The PDK used here is IHP SG13G2 with a modified .lib file: the timing, capacitance and power values were changed, while the .lef, .gds and wire RC files are unchanged. All results below are for the modified .lib, and differ from what the original PDK gives.

===== config.mk =====
export PLATFORM = ihp-sg13g2
export DESIGN_NAME = half_adder
export DESIGN_NICKNAME = d
export VERILOG_FILES = /design/src/rtl/half_adder_pkg.sv /design/src/rtl/half_adder.sv
export SDC_FILE = /design/constraint.sdc
export NUM_CORES = 1
export LEC_CHECK = 0
export BUFFER_PORTS_ARGS = -buffer_cell sg13g2_buf_2
export CORE_ASPECT_RATIO = 1.4
export CORE_UTILIZATION = 25
export DETAILED_ROUTE_END_ITERATION = 6
export GPL_ROUTABILITY_DRIVEN = 0
export LIB_FILES = /design/modified/sg13g2_stdcell_typ_1p20V_25C.lib
export PLACE_DENSITY = 0.45
export SYNTH_ARGS = -nofsm -noshare
export SYNTH_HDL_FRONTEND = slang
export SYNTH_SLANG_ARGS = --single-unit

===== constraint.sdc =====
create_clock -name clk -period 1.5 [get_ports clk]
set_input_delay 0.225 -clock clk [delete_from_list [all_inputs] [get_ports clk]]
set_output_delay 0.225 -clock clk [all_outputs]
set_load 0.01 [all_outputs]

===== src/rtl/half_adder_pkg.sv =====
// Half-adder lane types and the single-lane reference function.
//   ha_bit_t  : {carry, sum} result of one lane
//   ha_lane() : combinational half-add of two bits
package half_adder_pkg;

    typedef struct packed {
        logic carry;
        logic sum;
    } ha_bit_t;

    // One 1-bit half-adder lane
    function automatic ha_bit_t ha_lane(input logic a, input logic b);
        ha_bit_t r;
        r.sum   = a ^ b;
        r.carry = a & b;
        return r;
    endfunction

endpackage


===== src/rtl/half_adder.sv =====
// WIDTH independent half-adder lanes behind a one-deep valid/ready pipeline
// register, with a saturating count of accepted operand pairs.
// Ports:
//   clk, rst_n          clock, asynchronous active-low reset
//   input1, input2      per-lane addends          (WIDTH)
//   in_valid, in_ready  input handshake; in_ready is combinational
//   sum, carry          registered per-lane result (WIDTH)
//   out_valid, out_ready output handshake
//   op_count            accepted-pair count, saturates at all-ones (CNT_W)
module half_adder
    import half_adder_pkg::*;
#(
    parameter int unsigned WIDTH = 1,
    parameter int unsigned CNT_W = 16
) (
    input  logic             clk,
    input  logic             rst_n,
    input  logic [WIDTH-1:0] input1,
    input  logic [WIDTH-1:0] input2,
    input  logic             in_valid,
    output logic             in_ready,
    output logic [WIDTH-1:0] sum,
    output logic [WIDTH-1:0] carry,
    output logic             out_valid,
    input  logic             out_ready,
    output logic [CNT_W-1:0] op_count
);

    localparam logic [CNT_W-1:0] CNT_MAX = '1;

    logic [WIDTH-1:0] sum_c;
    logic [WIDTH-1:0] carry_c;
    logic             in_xfer_c;
    logic             out_xfer_c;

    // Per-lane combinational half adders; lanes never interact
    for (genvar i = 0; i < WIDTH; i++) begin : g_lane
        ha_bit_t r_c;
        assign r_c        = ha_lane(input1[i], input2[i]);
        assign sum_c[i]   = r_c.sum;
        assign carry_c[i] = r_c.carry;
    end

    // A full output register can only take new data in the cycle it drains
    assign in_ready   = ~out_valid | out_ready;
    assign in_xfer_c  = in_valid & in_ready;
    assign out_xfer_c = out_valid & out_ready;

    // Result register: load on input transfer, otherwise drop valid on drain
    always_ff @(posedge clk or negedge rst_n) begin
        if (!rst_n) begin
            sum       <= '0;
            carry     <= '0;
            out_valid <= 1'b0;
        end else if (in_xfer_c) begin
            sum       <= sum_c;
            carry     <= carry_c;
            out_valid <= 1'b1;
        end else if (out_xfer_c) begin
            out_valid <= 1'b0;
        end
    end

    // Saturating accepted-pair counter
    always_ff @(posedge clk or negedge rst_n) begin
        if (!rst_n) begin
            op_count <= '0;
        end else if (in_xfer_c && (op_count != CNT_MAX)) begin
            op_count <= op_count + CNT_W'(1);
        end
    end

endmodule


===== ihp-sg13g2_excerpts/config.mk =====
# Some lines of ihp-sg13g2/config.mk
# A value set with ?= is a default, which the design's own settings replace.
export DONT_USE_CELLS += \
sg13g2_lgcp_1 \
sg13g2_sighold \
sg13g2_slgcp_1 \
sg13g2_dfrbp_2
export IO_PLACER_V ?= Metal2
export IO_PLACER_H ?= Metal3
export CORE_MARGIN ?= 17.5
export PLACE_DENSITY ?= 0.65
export MIN_ROUTING_LAYER    ?= Metal2
export MAX_ROUTING_LAYER    ?= Metal5

===== ihp-sg13g2_excerpts/tech.lef =====
# Some lines of ihp-sg13g2/lef/sg13g2_tech.lef
LAYER Metal1
  TYPE ROUTING ;
  DIRECTION HORIZONTAL ;
  PITCH 0.42 ;
  WIDTH 0.16 ;
END Metal1
LAYER Metal2
  TYPE ROUTING ;
  DIRECTION VERTICAL ;
  PITCH 0.48 ;
  WIDTH 0.20 ;
END Metal2
LAYER Metal3
  TYPE ROUTING ;
  DIRECTION HORIZONTAL ;
  PITCH 0.42 ;
  WIDTH 0.20 ;
END Metal3
LAYER Metal4
  TYPE ROUTING ;
  DIRECTION VERTICAL ;
  PITCH 0.48 ;
  WIDTH 0.20 ;
END Metal4
LAYER Metal5
  TYPE ROUTING ;
  DIRECTION HORIZONTAL ;
  PITCH 0.42 ;
  WIDTH 0.20 ;
END Metal5
# Some lines of ihp-sg13g2/lef/sg13g2_stdcell.lef
SITE CoreSite
  CLASS CORE ;
  SIZE 0.48 BY 3.78 ;
END CoreSite

===== ihp-sg13g2_excerpts/setRC.tcl =====
# Some lines of ihp-sg13g2/setRC.tcl
# Resistance in kohm and capacitance in pF, per um of wire. Final timing uses extracted values instead.
set_layer_rc -layer Metal2 -resistance 2.53519E-03 -capacitance 1.69121E-04
set_layer_rc -layer Metal3 -resistance 1.54329E-03 -capacitance 1.82832E-04
set_layer_rc -layer Metal4 -resistance 6.31424E-04 -capacitance 1.66454E-04
set_layer_rc -layer Metal5 -resistance 6.84051E-04 -capacitance 8.57431E-05
set_wire_rc -signal -resistance 2.07259E-03 -capacitance 1.73072E-04
set_wire_rc -clock -resistance 2.48603E-03 -capacitance 1.44812E-04

===== ihp-sg13g2_excerpts/modified/cells.lib =====
/* modified .lib (not the original values) */
/* An excerpt, not the whole library; the values are the modified ones that the flow read. Cells:
   for some kinds of gate, the type with the most total area after synthesis of run 1. Some cells of
   the worst setup path after layout of run 1 are included. Some of that path's arcs have their
   delay table, with only the index points near the path's slews and loads. Where several tables fit
   an arc's edges, the slowest sets its delay; tables that set no delay on this path are left out.
   Further tables are examples, with their first few index points only. Everything else is left out.
   */
/* /design/modified/sg13g2_stdcell_typ_1p20V_25C.lib (modified) */
library (sg13g2_stdcell_typ_1p20V_25C) {
  delay_model : table_lookup;
  capacitive_load_unit (1,pf);
  leakage_power_unit : "1pW";
  time_unit : "1ns";
  voltage_unit : "1V";
  nom_voltage : 1.2;
  power_lut_template (POWER_7x7ds1) {
    variable_1 : input_transition_time;
    variable_2 : total_output_net_capacitance;
  }
  lu_table_template (TIMING_DELAY_7x7ds1) {
    variable_1 : input_net_transition;
    variable_2 : total_output_net_capacitance;
  }
  power_lut_template (passive_POWER_7x1ds1) {
    variable_1 : input_transition_time;
  }
  cell (sg13g2_a21oi_1) {
    area : 9.072;
    cell_leakage_power : 95.0159;
    pin (Y) {
      direction : "output";
      function : "!((A1*A2)+B1)";
      max_capacitance : 0.3;
      timing () {
        related_pin : "A1";
        timing_sense : negative_unate;
        timing_type : combinational;
        cell_rise (TIMING_DELAY_7x7ds1) {
          index_1 ("0.0186, 0.0966, 0.174");
          index_2 ("0.001, 0.0234");
          values ( \
            "0.0394046, 0.150111", \
            "0.0610242, 0.177376", \
            "0.0728587, 0.2003" \
          );
        }
      }
    }
    pin (A1) {
      direction : "input";
      capacitance : 0.00325503;
    }
    pin (A2) {
      direction : "input";
      capacitance : 0.00329345;
    }
    pin (B1) {
      direction : "input";
      capacitance : 0.00310855;
    }
  }
  cell (sg13g2_and3_1) {
    area : 12.7008;
    pin (X) {
      direction : "output";
      function : "(A*B*C)";
      max_capacitance : 0.3;
      timing () {
        related_pin : "B";
        timing_sense : positive_unate;
        timing_type : combinational;
        cell_rise (TIMING_DELAY_7x7ds1) {
          index_1 ("0.0966, 0.174");
          index_2 ("0.039, 0.0648");
          values ( \
            "0.350155, 0.450673", \
            "0.38451, 0.485307" \
          );
        }
      }
    }
    pin (A) {
      direction : "input";
      capacitance : 0.00256108;
    }
    pin (B) {
      direction : "input";
      capacitance : 0.00253955;
    }
    pin (C) {
      direction : "input";
      capacitance : 0.0025477;
    }
  }
  cell (sg13g2_and4_1) {
    area : 14.5152;
    cell_leakage_power : 107.855;
    pin (X) {
      direction : "output";
      function : "(A*B*C*D)";
      max_capacitance : 0.3;
    }
    pin (A) {
      direction : "input";
      capacitance : 0.00239347;
    }
    pin (B) {
      direction : "input";
      capacitance : 0.00252075;
    }
    pin (C) {
      direction : "input";
      capacitance : 0.0025161;
    }
    pin (D) {
      direction : "input";
      capacitance : 0.00252414;
    }
  }
  cell (sg13g2_buf_4) {
    area : 14.5152;
    cell_leakage_power : 202.412;
    pin (X) {
      direction : "output";
      function : "A";
      max_capacitance : 1.2;
      timing () {
        related_pin : "A";
        timing_sense : positive_unate;
        timing_type : combinational;
        cell_rise (TIMING_DELAY_7x7ds1) {
          index_1 ("0.0186, 0.0966, 0.174");
          index_2 ("0.001, 0.0936");
          values ( \
            "0.0673196, 0.139148", \
            "0.106934, 0.179886", \
            "0.134966, 0.210267" \
          );
        }
      }
    }
    pin (A) {
      direction : "input";
      capacitance : 0.00507195;
    }
  }
  cell (sg13g2_dfrbpq_1) {
    area : 48.9888;
    cell_leakage_power : 464.57;
    pin (Q) {
      direction : "output";
      function : "IQ";
      max_capacitance : 0.3;
      timing () {
        related_pin : "CLK";
        timing_sense : non_unate;
        timing_type : rising_edge;
        cell_rise (TIMING_DELAY_7x7ds1) {
          index_1 ("0.0186, 0.0966");
          index_2 ("0.001, 0.0234");
          values ( \
            "0.182885, 0.259221", \
            "0.226843, 0.303851" \
          );
        }
      }
    }
    pin (CLK) {
      direction : "input";
      capacitance : 0.00396064;
      internal_power () {
        rise_power (passive_POWER_7x1ds1) {
          index_1 ("0.0186, 0.0966");
          values ( \
            "0.0117096, 0.0113001" \
          );
        }
      }
    }
    pin (D) {
      direction : "input";
      capacitance : 0.00203006;
    }
    pin (RESET_B) {
      direction : "input";
      capacitance : 0.00727392;
    }
    ff (IQ,IQN) {
      clear : "RESET_B'";
      clocked_on : "CLK";
      next_state : "D";
    }
  }
  cell (sg13g2_inv_1) {
    area : 5.4432;
    cell_leakage_power : 39.062;
    pin (Y) {
      direction : "output";
      function : "!(A)";
      max_capacitance : 0.3;
      timing () {
        related_pin : "A";
        timing_sense : negative_unate;
        timing_type : combinational;
        cell_rise (TIMING_DELAY_7x7ds1) {
          index_1 ("0.0186, 0.0966");
          index_2 ("0.001, 0.0234, 0.039");
          values ( \
            "0.0156292, 0.0645216, 0.0973841", \
            "0.0302734, 0.096808, 0.13098" \
          );
        }
      }
    }
    pin (A) {
      direction : "input";
      capacitance : 0.00355564;
    }
  }
  cell (sg13g2_mux2_1) {
    area : 18.144;
    cell_leakage_power : 219.242;
    pin (X) {
      direction : "output";
      function : "(!S*A0)+(S*A1)";
      max_capacitance : 0.3;
      timing () {
        related_pin : "A0";
        timing_sense : positive_unate;
        timing_type : combinational;
        cell_rise (TIMING_DELAY_7x7ds1) {
          index_1 ("0.0186, 0.0966, 0.174");
          index_2 ("0.001, 0.0234, 0.039");
          values ( \
            "0.0692086, 0.131073, 0.169959", \
            "0.100319, 0.162475, 0.201445", \
            "0.121489, 0.184428, 0.223523" \
          );
        }
      }
      internal_power () {
        related_pin : "S";
        rise_power (POWER_7x7ds1) {
          index_1 ("0.0186, 0.0966");
          index_2 ("0.001, 0.0234");
          values ( \
            "0.00662604, 0.00690388", \
            "0.00655936, 0.00682311" \
          );
        }
      }
    }
    pin (A0) {
      direction : "input";
      capacitance : 0.00339227;
    }
    pin (A1) {
      direction : "input";
      capacitance : 0.00351922;
    }
    pin (S) {
      direction : "input";
      capacitance : 0.00616138;
    }
  }
  cell (sg13g2_nand2_1) {
    area : 7.2576;
    cell_leakage_power : 56.8719;
    pin (Y) {
      direction : "output";
      function : "!(A*B)";
      max_capacitance : 0.3;
      timing () {
        related_pin : "A";
        timing_sense : negative_unate;
        timing_type : combinational;
        cell_rise (TIMING_DELAY_7x7ds1) {
          index_1 ("0.0186, 0.0966, 0.174");
          index_2 ("0.001, 0.0234");
          values ( \
            "0.0197647, 0.0755685", \
            "0.0380239, 0.112676", \
            "0.047136, 0.142078" \
          );
        }
      }
      internal_power () {
        related_pin : "B";
        rise_power (POWER_7x7ds1) {
          index_1 ("0.0186, 0.0966");
          index_2 ("0.001, 0.0234");
          values ( \
            "0.00153452, 0.00165058", \
            "0.00141451, 0.0015435" \
          );
        }
      }
    }
    pin (A) {
      direction : "input";
      capacitance : 0.00297251;
    }
    pin (B) {
      direction : "input";
      capacitance : 0.00306746;
    }
  }
  cell (sg13g2_nor3_2) {
    area : 16.3296;
    cell_leakage_power : 129.997;
    pin (Y) {
      direction : "output";
      function : "!(A+B+C)";
      max_capacitance : 0.6;
      timing () {
        related_pin : "B";
        timing_sense : negative_unate;
        timing_type : combinational;
        cell_fall (TIMING_DELAY_7x7ds1) {
          index_1 ("0.174, 0.3294");
          index_2 ("0.001, 0.0468, 0.078");
          values ( \
            "0.0864827, 0.205354, 0.260233", \
            "0.112005, 0.274027, 0.343779" \
          );
        }
      }
    }
    pin (A) {
      direction : "input";
      capacitance : 0.00823636;
    }
    pin (B) {
      direction : "input";
      capacitance : 0.00822507;
    }
    pin (C) {
      direction : "input";
      capacitance : 0.00796775;
    }
  }
  cell (sg13g2_o21ai_1) {
    area : 9.072;
    cell_leakage_power : 84.8488;
    pin (Y) {
      direction : "output";
      function : "!((A1+A2)*B1)";
      max_capacitance : 0.3;
      timing () {
        related_pin : "A1";
        timing_sense : negative_unate;
        timing_type : combinational;
        cell_rise (TIMING_DELAY_7x7ds1) {
          index_1 ("0.0186, 0.0966");
          index_2 ("0.001, 0.0234, 0.039");
          values ( \
            "0.0681783, 0.2281, 0.337604", \
            "0.0972553, 0.261153, 0.370945" \
          );
        }
      }
    }
    pin (A1) {
      direction : "input";
      capacitance : 0.00421444;
    }
    pin (A2) {
      direction : "input";
      capacitance : 0.00417575;
    }
    pin (B1) {
      direction : "input";
      capacitance : 0.00401204;
    }
  }
  cell (sg13g2_xor2_1) {
    area : 14.5152;
    cell_leakage_power : 221.78;
    pin (X) {
      direction : "output";
      function : "(A^B)";
      max_capacitance : 0.3;
      timing () {
        related_pin : "B";
        timing_sense : positive_unate;
        timing_type : combinational;
        when : "!A";
        cell_fall (TIMING_DELAY_7x7ds1) {
          index_1 ("0.0186, 0.0966");
          index_2 ("0.001, 0.0234");
          values ( \
            "0.0874417, 0.153226", \
            "0.121152, 0.188497" \
          );
        }
      }
    }
    pin (A) {
      direction : "input";
      capacitance : 0.00666451;
    }
    pin (B) {
      direction : "input";
      capacitance : 0.00595731;
    }
  }
}

(results with the modified .lib)
# After elaboration in Yosys (flattened, before gate mapping)
# Cells that the tools add are included.
# word_totals
ff_bits,19
latchBits,0
ram_bits,0
romBits,0
inputBits,6
out_inout_bits,20
word_cells,16
n_memories,0
# op_classes
addsub,1
mul,0
div,0
n_lt_le_gt_ge,0
eq_ne,1
n_shift,0
mux,2
bitwise_logic,6
n_reduce_logical,2
# ops
cell,count
$add 16x1->16 const B,1
$ne 16x16->1 const B,1
$and 1x1->1,3
$mux 1,2
$reduce_bool 2->1,1
$logic_and 1x1->1,1
$not 1->1,1
$or 1x1->1,1
$xor 1x1->1,1

# Logic depth before layout (Yosys ltp)
# Gate-level depths: netlist of run 1.
# depth
depth_word,4
depth_mapped,5

# Least setup slack after synthesis of run 1
# No wires, ideal clock.
# synth_timing
path_kind,register -> register
startpoint,register op_count[1]
endpoint,register op_count[10]
arrival_time_ns,1.079
setup_slack_ns,0.272
stages_incl_launch_ff,6
n_path_buf,1
period_less_slack_ns,1.228
path_cell_list,dfrbpq_1 -> and4_1 -> nand4_1 -> buf_4 -> nor4_2 -> xor2_1
# synth_between
elab_chain_cells,2
# synth_lines
item,line,source
start: declaration,half_adder.sv:26,output logic [CNT_W-1:0] op_count
start signal: assignment,half_adder.sv:69,op_count <= op_count + CNT_W'(1);
"parallel branches: the longest is 2 deep, another holds $add 16x1->16",--,
# Parallel ways; which one is timed is not known.
# A chain may end at the register's enable or synchronous reset.

# Worst setup path after layout of run 1
# layout_timing
startpoint,register op_count[8]
endpoint,register op_count[8]
# The elaborated chain is that of the path after synthesis.

# Use of the excerpt's cells after synthesis of run 1
# synth_cell_usage
cell,count,total_area_um2
dfrbpq_1,19,930.8
mux2_1,5,90.7
nand2_1,11,79.8
xor2_1,5,72.6
and4_1,4,58.1
nor3_2,3,49.0
a21oi_1,5,45.4
buf_4,2,29.0
o21ai_1,3,27.2
and3_1,2,25.4
inv_1,4,21.8
other types (13),24,263.1
all cells,87,1692.8

# Slew, load and delay along the final worst setup path of run 1
# With extracted wires. A load is pins plus wire; the timer also models wire resistance, so a delay can differ from the table's value at that load.
# layout_launch
path_kind,register -> register
launch_clock_arrival_ns,0.1871
# layout_arcs
cell,arc,edges,wire_delay_in_ns,in_slew_ns,output_load_pF,arc_delay_ns
dfrbpq_1,CLK to Q,rise to rise,0.0000,0.0448,0.0227,0.2716
and4_2,B to X,rise to rise,0.0002,0.1155,0.0213,0.3322
and3_1,B to X,rise to rise,0.0004,0.1067,0.0463,0.3823
nor3_2,B to Y,rise to fall,0.0012,0.2748,0.0064,0.1205
xor2_1,B to X,fall to fall,0.0000,0.0823,0.0040,0.1239
# layout_capture
arrival_time_ns,1.4194
required_time_ns,1.5434
setup_slack_ns,0.1240

(results with the modified .lib)
==> results by group, run 1 <==
Run status
  • Status: finished clean

Synth
  • Yosys warns: 1
  • Sequential fraction of the synthesis area: 55.0%
  • Yosys top cell by area: dfrbpq_1
  • Ranking of synthesized cells by area: dfrbpq_1 (55%), mux2_1 (5.4%), nand2_1 (4.7%)
  • Synth unique cells: 24
  • Avg Inst Size Synth: 19.5 sq um
  • Top cell type's share of synthesized area: between 50% and 60%
  • Mapped cell area: 1690 sq um
  • FF+latch count, synth: 19
  • Commonest register cell after synthesis: dfrbpq_1
  • Cells after Synth: 87
  • Synth Net Count: 93
  • Top-count cell post-synth: dfrbpq_1
  • Commonest cells in the netlist: dfrbpq_1 (19), nand2_1 (11), nand4_1 (6)

Route
  • Routed vias: approximately 730
  • Remaining DRCs: 0
  • Metal3 routed WL: 1.38 mm
  • Metal4 routed WL: 4 um
  • Final ANT Viol Nets: 0
  • Routed wire length: 3.23 mm
  • Initial DRC count: 58
  • Drt pass-1 iters: 4
  • DRT Metal2 WL: 1.84 mm
  • Vias per cell: roughly 5.8
  • Post-DR wirelength/cell: approximately 26 um

Clock network
  • Number of gates resized after CTS: 0
  • Clk slew on worst S/H paths: around 40 ps
  • CTS Buffer Depth: 2
  • Cts hold-fix bufs: 0
  • Post-CTS setup buffer count: 0
  • Skew-Pair Late Insertion Delay: 190 ps
  • Cts bufs inserted: 5
  • Root buffer cell: buf_4
  • Sink Count: 19
  • CTS tree: done
  • H-tree levels: 2

Finish
  • Ant diodes: 0
  • Post-layout instance area: 2040 sq um
  • Final nets: 132
  • Share of cells above drive strength 1: 32.0%
  • Multi-input gate area: 702 sq um
  • Fill count: between 400 and 500
  • Area Overhead vs Synth: 20.8%
  • Register Area: 931 sq um

Global route
  • Metal2 Use GR: around a tenth
  • GRT Total Usage: approximately 3.6%
  • Grt Metal3 use: 5.41%
  • First-pass GRT wire length: 5.16 mm
  • Total congestion overflow: 0
  • Largest net degree at the start of global routing: 9
  • Initial antenna violation count: 0
  • Peak-usage layer in the global routing report: Metal2
  • Grt Metal4 use: 0%
  • Vias in the first global route: 748

Timing
  • Clock Skew: 5.73 ps
  • Min cycle time layout: 1380 ps
  • Fin. max-slew vios: 0
  • RSZ-0062 raised after global routing: no
  • Highest clock rate: 727 MHz
  • Final setup vio count: 0
  • Pins over their fanout limit: 0
  • Final Cycle Share: 91.7%
  • Setup TNS: 0 ps
  • Relative slew slack: 88.0%
  • Hold Fails Final Rpt: 0
  • Worst-Margin Slew: 302 ps

Floorplan
  • Die ar.: 13800 sq um
  • # Taps: 0
  • Initial Util: 25.9%
  • Core Region: 6530 sq um
  • Number of core rows: 25
  • I/O pins: 26
  • Die Ht: approximately 130 um
  • Die Width: 105 um

Critical path
  • Critical Path AT: approximately 1400 ps
  • Worst path cell trace: and4_2 > and3_1 > nor3_2 > xor2_1
  • CP max stage cell: and3_1
  • RR Startpoint: op_count[8]$_DFFE_PN0P_
  • Worst Setup Start Kind: flop
  • CP bufs+invs: 0
  • Worst reg2reg setup slack: 120 ps
  • CP top delay family: simple AND/OR/NAND/NOR gates
  • Crit Path Class: flop to flop
  • Worst R2R End: op_count[8]$_DFFE_PN0P_
  • Crit. End Element: flop
  • Max incr delay on CP: about 380 ps
  • Crit path required time: around 1500 ps
  • Reg2reg path depth: 4
  • CP Max Fanout: 5

Min path
  • Hold WC Path Type: input port to flop
  • Min-Delay Endpoint: out_valid$_DFFE_PN0P_
  • Hold wc startpoint: in_valid
  • Hold Crit Depth: 2

Power
  • Overall Power: 1.44 mW
  • Pleak: slightly above 200 nW
  • Maximum VDD drop: approximately 4.4 mV
  • Pwr Density: ~700 nW/um^2

Placed design
  • Dpl cell area: 1960 sq um
  • Buffers on Ports: 25
  • Detailed Place HPWL: 2.52 mm

Flow run
  • Max-cap violations: 0
worst register-to-register path, stage by stage, from the launching register on:
cell and delay (ps):
dfrbpq_1 270, and4_2 330, and3_1 380, nor3_2 120, xor2_1 120
kinds of logic after synthesis:
group / share of synthesized area [%]
AND/OR/NAND/NOR: 25.8
flip-flops: 55.0
AO/OA/AOI/OAI: 4.29
XOR/XNOR: 6.00
buffers and inverters: 3.54
multiplexers: 5.36
sequential cells by signal, summed over array words and instances, names as in the netlist:
register   cells
carry          1
op_count      16
out_valid      1
sum            1
worst max path at each step:
| stage | startpoint | endpoint | slack, ps | depth (start not counted) |
|---|---|---|---|---|
| 2_1_floorplan | op_count[1]$_DFFE_PN0P_ | op_count[10]$_DFFE_PN0P_ | 270 | 5 |
| 3_3_place_gp | op_count[8]$_DFFE_PN0P_ | op_count[8]$_DFFE_PN0P_ | 130 | 4 |
| 3_5_place_dp | op_count[8]$_DFFE_PN0P_ | op_count[8]$_DFFE_PN0P_ | 120 | 4 |
| 4_1_cts | op_count[8]$_DFFE_PN0P_ | op_count[8]$_DFFE_PN0P_ | 100 | 4 |
| 5_1_grt | op_count[8]$_DFFE_PN0P_ | op_count[5]$_DFFE_PN0P_ | 20 | 4 |
| 6_report | op_count[8]$_DFFE_PN0P_ | op_count[8]$_DFFE_PN0P_ | 120 | 4 |
area by class of cell:
type / instances / share of cell area (%)
sequential: 19 / 45.5
multi-input combinational: 61 / 34.3
clock buffer: 6 / 3.99
timing repair buffer: 35 / 15.1
inverter: 4 / 1.06
power by group:
part | switching, mW | internal [mW]
Combinational | 0.153 | 0.104
Sequential | 0.0548 | 0.864
Clock | 0.147 | 0.114
Total | 0.354 | 1.08
metal layers:
layer / vias to the layer above / share of wire (%)
Metal4: 0 / 0.12
Metal1: 404 / -
Metal2: 322 / 57
Metal5: - / 0
Metal3: 2 / 43
placed cells by master (no fill, tap or decap), types with 2 or more instances in the layout:
cell / instances
inv_1: 4
mux2_1: 5
buf_2: 27
nor3_2: 3
nor2_1: 2
a21oi_1: 5
nand4_1: 6
nand2_1: 11
dfrbpq_1: 19
o21ai_1: 3
and3_1: 2
nand3_1: 4
xor2_1: 5
buf_4: 6
nand2b_1: 2
buf_1: 8
and4_1: 4
xnor2_1: 2
stage by stage:
step | utilization, % | setup WS [ps] | cells | hold slack (ps)
floorplan | - | 272 | 87 | 323
global placement | 30.1 | 134 | 119 | 315
detailed placement | 30.1 | 119 | 119 | 317
CTS | 31.3 | 103 | 125 | 217
global route | 31.3 | 24.9 | 125 | 219
finish | 31.3 | 124 | 125 | 226
Power figures use the tool's default switching activity.
==> run 2: changes to the inputs <==
Settings changed: CORE_ASPECT_RATIO 1.4 to unset.
(results with the modified .lib)
==> results by group, run 2 (same netlist as run 1, synthesis figures left out) <==
Run status
  • Status: finished clean

Clock network
  • Cts bufs inserted: 5 (unchanged)
  • Clk slew on worst S/H paths: 40 ps (about the same)
  • Root buffer cell: buf_4
  • Post-CTS setup buffer count: 0 (unchanged)
  • CTS Buffer Depth: 2 (unchanged)
  • CTS tree: done
  • Sink Count: 19 (unchanged)
  • H-tree levels: 2 (unchanged)
  • Cts hold-fix bufs: 0 (unchanged)
  • Skew-Pair Late Insertion Delay: 190 ps (about the same)
  • Number of gates resized after CTS: 0 (unchanged)

Route
  • Vias per cell: 6.02 (+3.4%)
  • Initial DRC count: 42 (-28%)
  • Post-DR wirelength/cell: 24.8 um (-4.0%)
  • Final ANT Viol Nets: 0 (unchanged)
  • Metal3 routed WL: 1.50 mm (+8.3%)
  • Routed wire length: 3.07 mm (-4.8%)
  • Remaining DRCs: 0 (unchanged)
  • Routed vias: 747 (+2.6%)
  • Drt pass-1 iters: 4 (unchanged)
  • DRT Metal2 WL: 1.56 mm (-15%)
  • Metal4 routed WL: 15 um (+280%)

Flow run
  • Max-cap violations: 0 (unchanged)

Power
  • Overall Power: 1.43 mW (-0.43%)
  • Clk pwr share: 17.8% (-0.4 points)
  • Maximum VDD drop: 4.46 mV (+1.3%)
  • Sequential power share: 64.5% (+0.5 points)
  • Pleak: 203 nW (-1.1%)
  • Comb power frac: 17.8% (about the same)
  • Switch Pwr: 348 uW (-1.7%)
  • Switching Fraction: 24.3% (-0.33 points)
  • Int Pwr: 1.08 mW (about the same)
  • Pwr Density: 705 nW/um^2 (+0.37%)

Floorplan
  • # Taps: 0 (unchanged)
  • Core Region: 6480 sq um (-0.83%)
  • I/O pins: 26 (unchanged)
  • Die Width: 117 um (+12%)
  • Die ar.: 13800 sq um (-0.59%)
  • Initial Util: 26.1% (+0.22 points)
  • Die Ht: 117 um (-11%)
  • Number of core rows: 21 (-16%)

Finish
  • Most flops, register: op_count
  • Finished Core Util: 31.3% (about the same)
  • Commonest non-fill, non-tap cells in the layout: buf_2 (26), dfrbpq_1 (19), nand2_1 (11), buf_1 (9), nand4_1 (6)
  • Max FFs per register: 16 (unchanged)
  • Commonest non-fill, non-tap cell in the layout: buf_2
  • Share of cells above drive strength 1: 30.6% (-1.4 points)
  • Final nets: 131 (-0.76%)
  • Ant diodes: 0 (unchanged)
  • Area Overhead vs Synth: 19.8%
  • Post-layout instance area: 2030 sq um (-0.80%)

Timing
  • Relative slew slack: 88.8% (+0.88 points)
  • Worst-Margin Slew: 280 ps (-22.0 ps)
  • RSZ-0062 raised after global routing: no
  • Fin. max-slew vios: 0 (unchanged)
  • Pins over their fanout limit: 0 (unchanged)
  • Final setup vio count: 0 (unchanged)
  • Hold Fails Final Rpt: 0 (unchanged)
  • Min cycle time layout: 1390 ps (+15.0 ps)
  • Clock Skew: 4.55 ps (-1.18 ps)
  • Highest clock rate: 719 MHz (-1.1%)
  • Setup TNS: 0 ps (unchanged)
  • Final Cycle Share: 92.7% (+1.0 points)

Min path
  • Hold WC Path Type: input port to flop

Global route
  • Total congestion overflow: 0 (unchanged)
  • Initial antenna violation count: 0 (unchanged)
  • First-pass GRT wire length: 4.88 mm (-5.3%)
  • Vias in the first global route: 768 (+2.7%)
  • GRT Total Usage: 3.29% (-0.33 points)
  • Largest net degree at the start of global routing: 9 (unchanged)

Critical path
  • Worst path cell trace: and4_2 > and3_1 > nor3_2 > xor2_1
  • CP top delay family: simple AND/OR/NAND/NOR gates
  • CP Max Fanout: 5 (unchanged)
  • Worst Setup Start Kind: flop
  • Crit path required time: 1540 ps (about the same)
  • Crit. End Element: flop
  • Critical Path AT: 1440 ps (+20 ps)
  • CP bufs+invs: 0 (unchanged)
  • CP max stage cell: and3_1
  • Max incr delay on CP: 370 ps (about the same)
  • Crit Path Class: flop to flop

Placed design
  • Dpl cell area: 1950 sq um (-0.83%)
  • Detailed Place HPWL: 2.46 mm (-2.2%)
  • Buffers on Ports: 25 (unchanged)
-- run 2: cell count changes in the layout (fill, tap and decap cells not counted), sizes merged --
cell / before / now
buf: 41 / 40
-- run 2: worst register-to-register path, stage by stage (launching register included) --
cell      delay, ps
dfrbpq_1        280
and4_2          350
and3_1          370
nor3_2          120
xor2_1          120
-- run 2: final timing paths --
check | startpoint | endpoint | slack [ps] | depth (start not counted)
worst max register to register | op_count[8]$_DFFE_PN0P_ | op_count[8]$_DFFE_PN0P_ | 110 | 4
min in group asynchronous | rst_n | op_count[12]$_DFFE_PN0P_ | 290 | 1
worst min register to register | sum$_DFFE_PN0P_ | sum$_DFFE_PN0P_ | 340 | 2
max in group asynchronous | rst_n | op_count[0]$_DFFE_PN0P_ | 850 | 2
worst min-delay path | in_valid | out_valid$_DFFE_PN0P_ | 220 | 2
worst max-delay path | op_count[8]$_DFFE_PN0P_ | op_count[8]$_DFFE_PN0P_ | 110 | 4
-- run 2: per-layer routing --
metal / up-vias / share of wire (%) / global-route usage (%)
Metal4: 0 / 0.49 / 0
Metal3: 6 / 49 / 5.83
Metal2: 340 / 51 / 7.50
Metal1: 401 / - / -
Metal5: - / 0 / 0
-- run 2: layout make-up --
type                    instances  area (sq um)
fillers                       447          4450
flip-flops and latches         19           931
multi-input cells              61           702
repair buffers                 34           292
clock buffers                   6          81.6
inverters                       4          21.8
-- run 2: through the flow --
| stage | instances | worst slack [ps] | hold slack [ps] |
|---|---|---|---|
| after floorplan | 87 | 272 | 323 |
| after global placement | 118 | 146 | 316 |
| after detailed placement | 118 | 123 | 329 |
| after CTS | 124 | 104 | 219 |
| after global routing | 124 | 17.2 | 214 |
| final | 124 | 109 | 222 |
-- run 2: power by group through the flow --
stage               clock network [mW]  logic, mW  registers, mW
global route                     0.283      0.285          0.937
global placement                     0      0.260          0.930
floorplan                            0     0.0970          0.956
CTS                              0.262      0.259          0.925
detailed placement                   0      0.258          0.932
finish                           0.254      0.254          0.922
